--- config.mk ---
export PLATFORM = ihp-sg13g2
export DESIGN_NAME = uart_rx_sequencer
export DESIGN_NICKNAME = d
export VERILOG_FILES = /design/src/rtl/uart_rx_sequencer.sv
export SDC_FILE = /design/constraint.sdc
export NUM_CORES = 1
export LEC_CHECK = 0
export BUFFER_PORTS_ARGS = -buffer_cell sg13g2_buf_2
export CAP_MARGIN = 10
export CORE_ASPECT_RATIO = 1.5
export CORE_MARGIN = 20
export CORE_UTILIZATION = 60
export DETAILED_ROUTE_END_ITERATION = 6
export PLACE_DENSITY = 0.82
export SLEW_MARGIN = 30
export SYNTH_ARGS = -nofsm -noshare
export SYNTH_HDL_FRONTEND = slang
export SYNTH_SLANG_ARGS = --single-unit
--- constraint.sdc ---
create_clock -name clk -period 1.9 [get_ports clk]
set_input_delay 0.095 -clock clk [delete_from_list [all_inputs] [get_ports clk]]
set_output_delay 0.095 -clock clk [all_outputs]
set_load 0.005 [all_outputs]
--- src/rtl/uart_rx_sequencer.sv ---
// uart_rx_sequencer: receive-side UART controller.
//
// Oversamples the line at 16x (runtime divider), validates the start bit at
// mid-bit, samples an 8N1 frame LSB-first at bit centres, checks the stop bit
// and queues accepted bytes in a small FIFO with a valid/ready consumer side.
//
// Ports:
//   clk       system clock
//   rst       synchronous, active-high reset
//   rxd       raw asynchronous serial input, idle high
//   baud_div  clk cycles per oversample tick (0 behaves as 1)
//   rx_data   FIFO head byte
//   rx_valid  FIFO non-empty
//   rx_ready  consumer pops the head when rx_valid & rx_ready
//   frame_err sticky: a stop bit was sampled low
//   overrun   sticky: a byte was dropped because the FIFO was full
//   clr_err   clears frame_err and overrun (a same-cycle set wins)
//   busy      receiver FSM is not idle
module uart_rx_sequencer #(
  parameter int unsigned DIV_W      = 16,
  parameter int unsigned FIFO_DEPTH = 4
) (
  input  logic             clk,
  input  logic             rst,
  input  logic             rxd,
  input  logic [DIV_W-1:0] baud_div,
  output logic [7:0]       rx_data,
  output logic             rx_valid,
  input  logic             rx_ready,
  output logic             frame_err,
  output logic             overrun,
  input  logic             clr_err,
  output logic             busy
);

  localparam int unsigned PtrW = $clog2(FIFO_DEPTH);
  localparam int unsigned CntW = PtrW + 1;

  typedef enum logic [1:0] {
    StIdle,
    StStart,
    StData,
    StStop
  } state_e;

  // ---------------------------------------------------------------------------
  // Input synchronizer (both flops reset to the idle level)
  // ---------------------------------------------------------------------------
  logic rx_meta_q, rx_s_q;

  always_ff @(posedge clk) begin
    if (rst) begin
      rx_meta_q <= 1'b1;
      rx_s_q    <= 1'b1;
    end else begin
      rx_meta_q <= rxd;
      rx_s_q    <= rx_meta_q;
    end
  end

  // ---------------------------------------------------------------------------
  // Oversample tick generator
  // ---------------------------------------------------------------------------
  logic [DIV_W-1:0] div_cnt_q, div_cnt_d;
  logic [DIV_W-1:0] div_lim_q, div_lim_d;
  logic [DIV_W-1:0] div_lim_new;
  logic             tick;
  logic             start_evt;

  assign div_lim_new = (baud_div == '0) ? '0 : baud_div - DIV_W'(1);
  assign tick        = (div_cnt_q == div_lim_q);

  // The terminal count is only reloaded when the counter wraps (or restarts),
  // so a divider change never lands in the middle of a tick period.
  always_comb begin
    div_cnt_d = div_cnt_q + DIV_W'(1);
    div_lim_d = div_lim_q;
    if (start_evt || tick) begin
      div_cnt_d = '0;
      div_lim_d = div_lim_new;
    end
  end

  always_ff @(posedge clk) begin
    if (rst) begin
      div_cnt_q <= '0;
      div_lim_q <= div_lim_new;
    end else begin
      div_cnt_q <= div_cnt_d;
      div_lim_q <= div_lim_d;
    end
  end

  // ---------------------------------------------------------------------------
  // Receive FSM
  // ---------------------------------------------------------------------------
  state_e     state_q, state_d;
  logic [3:0] os_cnt_q, os_cnt_d;
  logic [2:0] bit_idx_q, bit_idx_d;
  logic [7:0] shreg_q, shreg_d;
  logic       push_req;
  logic       ferr_set;

  always_comb begin
    state_d   = state_q;
    os_cnt_d  = os_cnt_q;
    bit_idx_d = bit_idx_q;
    shreg_d   = shreg_q;
    push_req  = 1'b0;
    ferr_set  = 1'b0;
    start_evt = 1'b0;

    unique case (state_q)
      StIdle: begin
        if (!rx_s_q) begin
          state_d   = StStart;
          os_cnt_d  = '0;
          start_evt = 1'b1;
        end
      end

      // Validate at the middle of the start bit; a short low glitch is dropped.
      StStart: begin
        if (tick) begin
          if (os_cnt_q == 4'd7) begin
            os_cnt_d = '0;
            if (!rx_s_q) begin
              state_d   = StData;
              bit_idx_d = '0;
            end else begin
              state_d = StIdle;
            end
          end else begin
            os_cnt_d = os_cnt_q + 4'd1;
          end
        end
      end

      StData: begin
        if (tick) begin
          if (os_cnt_q == 4'd15) begin
            shreg_d   = {rx_s_q, shreg_q[7:1]};
            os_cnt_d  = '0;
            bit_idx_d = bit_idx_q + 3'd1;
            if (bit_idx_q == 3'd7) begin
              state_d = StStop;
            end
          end else begin
            os_cnt_d = os_cnt_q + 4'd1;
          end
        end
      end

      StStop: begin
        if (tick) begin
          if (os_cnt_q == 4'd15) begin
            state_d  = StIdle;
            os_cnt_d = '0;
            if (rx_s_q) begin
              push_req = 1'b1;
            end else begin
              ferr_set = 1'b1;
            end
          end else begin
            os_cnt_d = os_cnt_q + 4'd1;
          end
        end
      end

      default: state_d = StIdle;
    endcase
  end

  always_ff @(posedge clk) begin
    if (rst) begin
      state_q   <= StIdle;
      os_cnt_q  <= '0;
      bit_idx_q <= '0;
      shreg_q   <= '0;
    end else begin
      state_q   <= state_d;
      os_cnt_q  <= os_cnt_d;
      bit_idx_q <= bit_idx_d;
      shreg_q   <= shreg_d;
    end
  end

  assign busy = (state_q != StIdle);

  // ---------------------------------------------------------------------------
  // Receive FIFO
  // ---------------------------------------------------------------------------
  logic [7:0]      mem_q [FIFO_DEPTH];
  logic [PtrW-1:0] wr_ptr_q, rd_ptr_q;
  logic [CntW-1:0] cnt_q;
  logic            full;
  logic            pop;
  logic            do_push;
  logic            ovr_set;

  assign rx_valid = (cnt_q != '0);
  assign full     = (cnt_q == CntW'(FIFO_DEPTH));
  assign pop      = rx_valid & rx_ready;
  // A pop in the same cycle frees the slot the incoming byte needs.
  assign do_push  = push_req & (~full | pop);
  assign ovr_set  = push_req & full & ~pop;
  assign rx_data  = mem_q[rd_ptr_q];

  always_ff @(posedge clk) begin
    if (rst) begin
      for (int i = 0; i < int'(FIFO_DEPTH); i++) begin
        mem_q[i] <= '0;
      end
      wr_ptr_q <= '0;
      rd_ptr_q <= '0;
      cnt_q    <= '0;
    end else begin
      if (do_push) begin
        mem_q[wr_ptr_q] <= shreg_q;
        wr_ptr_q        <= wr_ptr_q + PtrW'(1);
      end
      if (pop) begin
        rd_ptr_q <= rd_ptr_q + PtrW'(1);
      end
      cnt_q <= cnt_q + CntW'(do_push) - CntW'(pop);
    end
  end

  // ---------------------------------------------------------------------------
  // Sticky error flags (set beats clear)
  // ---------------------------------------------------------------------------
  logic frame_err_q, overrun_q;

  always_ff @(posedge clk) begin
    if (rst) begin
      frame_err_q <= 1'b0;
      overrun_q   <= 1'b0;
    end else begin
      frame_err_q <= ferr_set | (frame_err_q & ~clr_err);
      overrun_q   <= ovr_set | (overrun_q & ~clr_err);
    end
  end

  assign frame_err = frame_err_q;
  assign overrun   = overrun_q;

endmodule
==> results of run 1 <==
## sequential cells by signal, summed over array words and instances (netlist names), named ones only
signal	cells
div_lim_q	16
shreg_q	8
div_cnt_q	16
state_q	2
rd_ptr_q	2
wr_ptr_q	2
rx_s_q	1
frame_err	1
rx_meta_q	1
bit_idx_q	3
os_cnt_q	4
overrun	1
cnt_q	3
mem_q	32
## worst min-delay path by stage
stage          cells past startpoint         start                     endpoint  slack, ns
2_1_floorplan                      1           rxd         rx_meta_q$_SDFF_PP1_       0.20
3_3_place_gp                       2           rst         frame_err$_SDFF_PP0_       0.25
3_5_place_dp                       2           rst         frame_err$_SDFF_PP0_       0.26
4_1_cts                            3  baud_div[14]  div_lim_q[14]$_SDFFCE_PP0P_       0.04
5_1_grt                            3   baud_div[0]   div_lim_q[0]$_SDFFCE_PP0P_       0.06
6_report                           3  baud_div[14]  div_lim_q[14]$_SDFFCE_PP0P_       0.05
## cells by family (layout without fill, tap and decap cells)
| logic type | after synthesis | in the layout | share of synthesized area |
|---|---|---|---|
| AND/OR/NAND/NOR | 207 | 207 | 0.213 |
| flip-flops | 94 | 94 | 0.500 |
| AO/OA/AOI/OAI | 50 | 50 | 0.0571 |
| multiplexers | 46 | 46 | 0.108 |
| XOR/XNOR | 45 | 45 | 0.0710 |
| buffers and inverters | 45 | 93 | 0.0497 |
| other | 1 | 94 | 0.000788 |
## routing by layer
layer / up-vias / GRT usage / part of all wire
Metal1: 1940 / - / -
Metal2: 1585 / 0.213 / 0.61
Metal3: 93 / 0.0973 / 0.36
Metal4: 0 / 0.00191 / 0.029
Metal5: - / 0 / 0
## synthesized netlist by cell type
cell type and count:
tiehi 1, or3_1 1, nand2b_1 14, xnor2_1 11, a221oi_1 2, or4_1 3, buf_4 5, a22oi_1 2
and2_1 38, xor2_1 34, nor3_1 10, buf_2 6, or2_1 6, a21o_1 16, a21oi_1 18, nand4_1 9
mux4_1 8, o21ai_1 12, nand3_1 17, and3_1 4, or4_2 1, nor2b_1 8, nor4_1 7, nor3_2 11
and4_1 4, inv_1 11, nand2_1 28, nor2_1 42, buf_1 18, buf_16 1, nor4_2 3, buf_8 4
mux2_1 38, dfrbpq_1 94, nor2_2 1
## worst max-delay path, delay by kind of cell (launching register included)
kind / cells / cell delay (ns)
XOR/XNOR: 1 / 0.13
buffers and inverters: 1 / 0.23
multiplexers: 1 / 0.21
AND/OR/NAND/NOR: 3 / 0.76
flip-flops: 1 / 0.21
AO/OA/AOI/OAI: 1 / 0.08
## stage by stage
step,setup WS (ns),utilization,area [µm²]
floorplan,0.495,-,9880
global placement,0.273,0.672,9980
detailed placement,0.183,0.672,9980
CTS,0.159,0.727,10800
global route,0.00495,0.727,10800
finish,0.148,0.727,10800
## layout by cell type (no fill, tap or decap), types with 12 or more instances in the layout
cell type	netlist	routed
dfrbpq_1	94	94
o21ai_1	12	12
buf_16	1	16
buf_2	6	34
inv_1	11	13
nor2_1	42	42
nand3_1	17	17
a21oi_1	18	18
tiehi	1	94
and2_1	38	38
a21o_1	16	16
nand2b_1	14	14
xor2_1	34	34
buf_1	18	24
mux2_1	38	38
nand2_1	28	28
## timing repair
action / CTS / global route
setup buffers: 0 / 0
hold endpoints to repair: 5 / 0
hold buffers: 4 / 0
## layout make-up
type / instances / area (µm²)
repair buffers: 63 / 562
clock inverters: 2 / 10.9
clock buffers: 17 / 749
inverters: 11 / 59.9
tie cells: 94 / 682
flip-flops and latches: 94 / 4600
multi-input cells: 348 / 4140
fillers: 639 / 4050
## power breakdown
part | internal [W] | switching, W
logic | 0.0000722 | 0.0000984
registers | 0.00272 | 0.0000218
clock network | 0.00126 | 0.000572
total | 0.00406 | 0.000692
==> flow_summary.yaml, run 1 <==
power_and_ir_drop:
  irDropWorstVdd_uv: 4860
  power_w: 0.00475
  power.leakage_nw: 323
  p_per_area_nw_per_um2: 439
floorplan:
  die_w_um: 141
  fp.dieArea_um2: 27100
  rows: 39
  fp.dieH_um: 192
  boundaryPins: 33
  tap_cells: 0
  initial_core_util: 0.620
  core_um2: 14900
critical_path:
  cp.arrival_ns: 1.92
  critPathMaxStageDelay_ns: 0.29
  cp_max_fo: 8
  r2r-end: "cnt_q[0]$_SDFF_PP0_"
  timing.rr.start: "div_cnt_q[14]$_SDFF_PP0_"
  required_ns: 2.07
  crit_chain: "xor2_1, nor4_1, nand4_1, buf_1, nor2_1, mux2_1, o21ai_1"
  crit_end: "cnt_q[0]$_SDFF_PP0_"
  slowest_stage: "nand4_1"
  rr_worst_depth: 7
  worstSetupPathType: "reg -> reg"
  cp-startpoint: "div_cnt_q[14]$_SDFF_PP0_"
  worstSetupStartpointType: "register"
  endpoint_kind: "register"
  r2r_setup_slack_ns: 0.15
clock_network:
  path_clk_slew_ns: 0.03
  cts_resized: 0
  cts_tree: "done"
  clock-sinks: 94
  cts_buffers: 17
  cts_root_buffer: "buf_8"
  cts_max_level: 4
  clock_path_buffers: 2
  clk_latency_ns: 0.30
placed_design:
  placed_cells: 606
  place_congestion: 0.511
  dpl.hpwl_um: 10700
  port_buffers: 32
synthesis:
  synth_seq_cells: 94
  yosys_warnings: 1
  syn_avg_cell_area_um2: 18.9
  syn_inst: 488
  yosysSeqAreaShare: 0.500
  synthDominantCellAreaShare: 0.500
  yosys.area.top_type: "dfrbpq_1"
  ys_types: 35
  netlist_area_um2: 9210
  synthTopCellsByArea: "dfrbpq_1, mux2_1, xor2_1"
sta:
  fin_hold_ws_ns: 0.0519
  fin_crit_ns: 1.75
  fmax_mhz: 571
  setup_viol: 0
  relSlewSlack: 0.833
  max_slew.worst_pin.slew_ns: 0.419
  slew_viol_final: 0
  finalCritPeriodShare: 0.922
  skew_ns: 0.00935
  drv_fanout: 1
  grt_setup_unrepaired: "false"
  fin_setup_tns_ns: 0
  finalHoldViolations: 0
hold_path:
  hold_path.class: "in -> reg"
route:
  dr.pass1.iters: 5
  wl_per_cell_um: 22.3
  drtAntennaViolNets: 0
  metal4WireLength_um: 404
  drt_iter0_markers: 259
  wirelength_um: 14000
  vias: 3618
  drc: 0
  wl_metal3_um: 5060
  wl_metal2_um: 8550
  viasPerCell: 5.75
grt:
  grtUsageTotal: 0.0744
  grt_pass1_vias: 3604
  grt_pass1_wl_um: 22700
  grt-ovfl-total: 0
  grt_max_degree: 17
  antenna_found_initial: 0
final_layout:
  stdcell_count: 629
  area_growth_pct: 17.4
  drive_above_1_share: 0.108
  diodes: 0
  final_nets: 650
run:
  drv_cap: 0
run_status:
  violations: "max-fanout violations"
  status: "complete, but fails checks"
(Power assumes the default switching activity.)
==> run 2, diff against run 1 <==
Settings changed: CELL_PAD_IN_SITES_DETAIL_PLACEMENT set to 1, CELL_PAD_IN_SITES_GLOBAL_PLACEMENT set to 2, CORE_UTILIZATION 60 to 43, SLEW_MARGIN 30 to 25.
==> run 2 against run 1 <==
  * The flow still finishes with violations (max-fanout violations)
  * Core utilization fell by 20 points
  * Register-to-register slack improved by 0.02 ns
  * Largest cell class unchanged
  * Highest routed layer unchanged
  * Cell count did not move
  * Sequential share of layout area fell by 0.13 points
==> flow_summary.yaml, run 2 (synthesized netlist as in run 1, its figures left out) <==
run_status:
  status: "complete, but fails checks"
  violations: "max-fanout violations"
route:
  drc: 0
  wl_metal2_um: 9660
  dr.pass1.iters: 4
  viasPerCell: 5.55
  drtAntennaViolNets: 0
  wl_metal3_um: 5490
  vias: 3492
  wl_per_cell_um: 24.1
  metal4WireLength_um: 39
  wirelength_um: 15200
  drt_iter0_markers: 109
floorplan:
  fp.dieH_um: 219
  initial_core_util: 0.445
  core_um2: 20700
  tap_cells: 0
  boundaryPins: 33
  rows: 46
  fp.dieArea_um2: 35000
  die_w_um: 159
sta:
  fin_setup_tns_ns: 0
  finalCritPeriodShare: 0.912
  layout_setup_ws_ns: 0.168
  fmax_mhz: 577
  setup_viol: 0
  drv_fanout: 1
  skew_ns: 0.00493
  grt_setup_unrepaired: "false"
  slew_viol_final: 0
  max_slew.worst_pin.slew_ns: 0.443
  finalHoldViolations: 0
  fin_hold_ws_ns: 0.0502
  relSlewSlack: 0.824
  fin_crit_ns: 1.73
final_layout:
  postLayoutCoreUtil: 0.524
  diodes: 0
  fillers: 1341
  stdcell_count: 629
  final_nets: 650
  regMostFlops: "mem_q"
  largest_register_ffs: 32
  area_growth_pct: 17.7
  multiInputGateArea_um2: 4140
  seq_area_um2: 4600
  reg_top3: "mem_q (32), div_cnt_q (16), div_lim_q (16)"
  layout_common_cells: "dfrbpq_1, tiehi, nor2_1"
  drive_above_1_share: 0.111
critical_path:
  cp_max_fo: 8
  timing.rr.start: "div_cnt_q[10]$_SDFF_PP0_"
  worstSetupStartpointType: "register"
  endpoint_kind: "register"
  r2r_setup_slack_ns: 0.17
  rr_worst_depth: 7
  crit_end: "mem_q[2][4]$_SDFFCE_PN0P_"
  required_ns: 2.08
  cp-startpoint: "div_cnt_q[10]$_SDFF_PP0_"
  r2r-end: "mem_q[2][4]$_SDFFCE_PN0P_"
  worstSetupPathType: "reg -> reg"
  cp.arrival_ns: 1.91
power_and_ir_drop:
  power.leakage_nw: 621
  p_per_area_nw_per_um2: 440
  irDropWorstVdd_uv: 5980
grt:
  use_metal4: 0
  antenna_found_initial: 0
  grtUsageTotal: 0.0616
  grt_pass1_wl_um: 24600
  grt-ovfl-total: 0
  gr-usage-metal2: 0.179
  top_usage_layer: "Metal2"
  grt_max_degree: 17
  use_metal3: 0.0799
  grt_pass1_vias: 3721
clock_network:
  clock-sinks: 94
  cts_tree: "done"
  cts_buffers: 17
  clock_path_buffers: 2
  cts_root_buffer: "buf_8"
  clk_latency_ns: 0.30
  cts_resized: 0
  path_clk_slew_ns: 0.03
  cts_max_level: 4
placed_design:
  placed_cells: 605
  dp_slack_ns: 0.142
  port_buffers: 32
  place_congestion: 0.512
  dpl.hpwl_um: 11900
hold_path:
  hold_path.class: "in -> reg"
  min_path_cells: 3
run:
  drv_cap: 0
[run 2: report_power, final]
part	internal, W	switching, W
Clock	0.00126	0.000586
Combinational	0.0000746	0.0000991
Sequential	0.00272	0.0000243
[run 2: worst min-delay path by stage]
stage | to | from
CTS | div_lim_q[0]$_SDFFCE_PP0P_ | baud_div[0]
global placement | rx_meta_q$_SDFF_PP1_ | rxd
floorplan | rx_meta_q$_SDFF_PP1_ | rxd
finish | div_lim_q[0]$_SDFFCE_PP0P_ | baud_div[0]
global route | div_lim_q[0]$_SDFFCE_PP0P_ | baud_div[0]
detailed placement | rx_meta_q$_SDFF_PP1_ | rxd
[run 2: per-stage QoR]
step	instance area [µm²]	power, W
after floorplan	9880	0.00289
after global placement	10000	0.00293
final	10800	0.00477
after global routing	10800	0.00492
after CTS	10800	0.00481
after detailed placement	10000	0.00294
[run 2: cell type report]
| class | count | share of cell area |
|---|---|---|
| Clock inverter | 2 | 0.00100 |
| Inverter | 11 | 0.00552 |
| Sequential cell | 94 | 0.425 |
| Multi-Input combinational cell | 348 | 0.382 |
| Clock buffer | 17 | 0.0691 |
| Timing Repair Buffer | 63 | 0.0549 |
| Tie cell | 94 | 0.0629 |
[run 2: worst max-delay path, cell delays in order (launching register included)]
cell,delay [ns]
dfrbpq_1,0.21
xor2_1,0.12
nor4_1,0.28
nand4_1,0.20
buf_2,0.13
or4_1,0.39
mux2_1,0.20
and2_1,0.09
[run 2: routing by layer]
layer   part of all wire  up-vias
Metal5                 0        -
Metal4            0.0026        0
Metal3              0.36       16
Metal2              0.64     1540
Metal1                 -     1936
[run 2: timing repair]
action | in CTS | in global routing
setup buffers | 0 | 1
endpoints found under the hold margin | 8 | 0
hold buffers | 4 | 0
endpoints found under the setup margin | 0 | 1
==> run 3, diff against run 2 <==
Settings changed: ABC_AREA set to 1, CORE_UTILIZATION 43 to 40, GPL_TIMING_DRIVEN set to 1.
==> run 3 against run 2 <==
  * The run still ends with max-fanout violations unresolved
  * Die area grew 0.51%
  * Combinational power increased to 2.6 times the previous value
  * Total power rose by 8.0%
  * Hold slack lost 0.019 ns
  * Routed wire length up 3.6%
  * Clock skew is 0.00059 ns higher
  * Global-route usage increased by 0.18 points
  * Critical path type unchanged
  * Highest routed layer unchanged
==> flow_summary.yaml, run 3 <==
power_and_ir_drop:
  p_per_area_nw_per_um2: 495
  irDropWorstVdd_uv: 32300
  power.leakage_nw: 625
grt:
  grtUsageTotal: 0.0634
  grt_pass1_vias: 4074
  gr-usage-metal2: 0.186
  grt_pass1_wl_um: 25700
  use_metal3: 0.0812
  grt-ovfl-total: 0
  top_usage_layer: "Metal2"
  use_metal4: 0
  grt_max_degree: 17
  antenna_found_initial: 0
final_layout:
  regMostFlops: "mem_q"
  layout_commonest_cell: "nand2_1"
  reg_top3: "mem_q (32), div_cnt_q (16), div_lim_q (16)"
  final_nets: 745
  drive_above_1_share: 0.102
  area_growth_pct: 20.7
  diodes: 0
  layout_common_cells: "nand2_1, dfrbpq_1, tiehi"
  final_area_um2: 10400
  largest_register_ffs: 32
floorplan:
  initial_core_util: 0.415
  die_w_um: 160
  fp.dieH_um: 220
  tap_cells: 0
  fp.dieArea_um2: 35100
  rows: 46
  core_um2: 20800
  boundaryPins: 33
synthesis:
  yosys.area.top_type: "dfrbpq_1"
  ys_types: 29
  syn_avg_cell_area_um2: 15.1
  syn_inst: 569
  synthTopCellsByArea: "dfrbpq_1, nand2_1, nor2_1"
  ys.flop_type: "dfrbpq_1"
  synth_xor_area_frac: 0.0370
  synth_seq_cells: 94
  synthDominantCellAreaShare: 0.534
  synth_common_cells: "nand2_1, dfrbpq_1, inv_1, nor2_1, a21oi_1"
  synth-simple-area-share: 0.239
  yosysSeqAreaShare: 0.534
  synth_comb_area_leader: "simple AND/OR/NAND/NOR gates"
  yosys_warnings: 1
  synth_compound_area_frac: 0.117
  synthMuxAreaShare: 0.00210
  netlist_area_um2: 8620
  yosysMostFrequentCell: "nand2_1"
critical_path:
  timing.rr.start: "div_cnt_q[0]$_SDFF_PP0_"
  r2r-end: "div_cnt_q[15]$_SDFF_PP0_"
  required_ns: 2.08
  worstSetupPathType: "reg -> reg"
  r2r_setup_slack_ns: 0.21
  crit_end: "div_cnt_q[15]$_SDFF_PP0_"
  cp_max_fo: 4
  cp-startpoint: "div_cnt_q[0]$_SDFF_PP0_"
  worstSetupStartpointType: "register"
  rr_worst_depth: 17
  cp.arrival_ns: 1.88
  endpoint_kind: "register"
clock_network:
  postCtsSetupBuffers: 0
  path_clk_slew_ns: 0.03
  cts_max_level: 4
  cts_root_buffer: "buf_8"
  clk_latency_ns: 0.30
  clock_path_buffers: 2
  clock-sinks: 94
  cts_tree: "done"
  cts_buffers: 17
run:
  drv_cap: 0
route:
  dr.pass1.iters: 4
  drtAntennaViolNets: 0
  drt_iter0_markers: 110
  wirelength_um: 15700
  vias: 3829
  wl_per_cell_um: 21.7
  viasPerCell: 5.29
  drc: 0
sta:
  max_slew.worst_pin.slew_ns: 0.472
  finalCritPeriodShare: 0.892
  fin_setup_tns_ns: 0
  setup_viol: 0
  fin_crit_ns: 1.69
  slew_viol_final: 0
  finalHoldViolations: 0
  relSlewSlack: 0.812
  drv_fanout: 1
  grt_setup_unrepaired: "false"
  fmax_mhz: 590
  skew_ns: 0.00552
placed_design:
  dpl.hpwl_um: 12400
  place_congestion: 0.499
  placed_area_um2: 9580
  port_buffers: 32
run_status:
  violations: "max-fanout violations"
  status: "complete, but fails checks"
hold_path:
  hold_path.class: "in -> reg"
  hold_start: "baud_div[0]"
## run 3: critical path, cell delays in order, from the launching register on
cell and delay (ns):
dfrbpq_1 0.21, nand2_1 0.08, nor2b_1 0.11, nand2_1 0.10, nor2b_2 0.08, nand2_1 0.09
nor2b_2 0.08, nand2_1 0.09, nor2_2 0.08, nand2_1 0.10, nor2b_2 0.08, nand2_1 0.09
nor2_2 0.08, nand2_1 0.08, nor2b_2 0.08, nand2_1 0.07, nand2_1 0.04, nor2_1 0.03
## run 3: timing repair
| action | 4_1_cts | 5_1_grt |
|---|---|---|
| endpoints found under the setup margin | 0 | 26 |
| endpoints found under the hold margin | 3 | 0 |
| gates resized for setup | 0 | 9 |
| hold buffers | 2 | 0 |
## run 3: logic make-up (layout without fill, tap and decap cells)
logic type,Yosys count,count (layout)
AND/OR/NAND/NOR,254,254
AO/OA/AOI/OAI,109,109
flip-flops,94,94
buffers and inverters,88,150
XOR/XNOR,22,22
other,1,94
multiplexers,1,1
## run 3: layout make-up
cell class / instances / area [µm²]
inverter: 65 / 356
sequential: 94 / 4600
clock buffer: 17 / 749
tie: 94 / 682
fill: 1475 / 10400
timing repair buffer: 66 / 564
multi-input combinational: 386 / 3430
clock inverter: 2 / 10.9
## run 3: routing by layer
metal | vias to the layer above | wire length, µm | share of wire
Metal1 | 2128 | - | -
Metal2 | 1685 | 10100 | 0.64
Metal3 | 16 | 5630 | 0.36
Metal4 | 0 | 49 | 0.0031
Metal5 | - | 0 | 0
## run 3: power breakdown
part           switching [W]  total, W  internal, W
clock network       0.000597   0.00186      0.00126
registers          0.0000473   0.00285      0.00280
logic               0.000273  0.000444     0.000171
total               0.000917   0.00515      0.00423
## run 3: worst min-delay path by stage
| stage | slack, ns | cells after the start | endpoint |
|---|---|---|---|
| detailed placement | 0.26 | 2 | rx_meta_q$_SDFF_PP1_ |
| global placement | 0.26 | 1 | rx_s_q$_SDFF_PP1_ |
| CTS | 0.02 | 3 | div_lim_q[0]$_SDFFCE_PP0P_ |
| finish | 0.03 | 3 | div_lim_q[0]$_SDFFCE_PP0P_ |
| floorplan | 0.19 | 1 | rx_meta_q$_SDFF_PP1_ |
| global route | 0.01 | 3 | div_lim_q[0]$_SDFFCE_PP0P_ |
## run 3: per-stage QoR
| step | utilization | power, W | setup slack (ns) | std cells | hold WS (ns) |
|---|---|---|---|---|---|
| after floorplan | - | 0.00315 | 0.325 | 662 | 0.192 |
| after global placement | 0.461 | 0.00329 | 0.149 | 703 | 0.256 |
| after detailed placement | 0.461 | 0.00330 | 0.0374 | 703 | 0.265 |
| after CTS | 0.499 | 0.00519 | 0.0147 | 724 | 0.0154 |
| after global routing | 0.501 | 0.00533 | 0.0296 | 724 | 0.0106 |
| final | 0.501 | 0.00515 | 0.205 | 724 | 0.0315 |
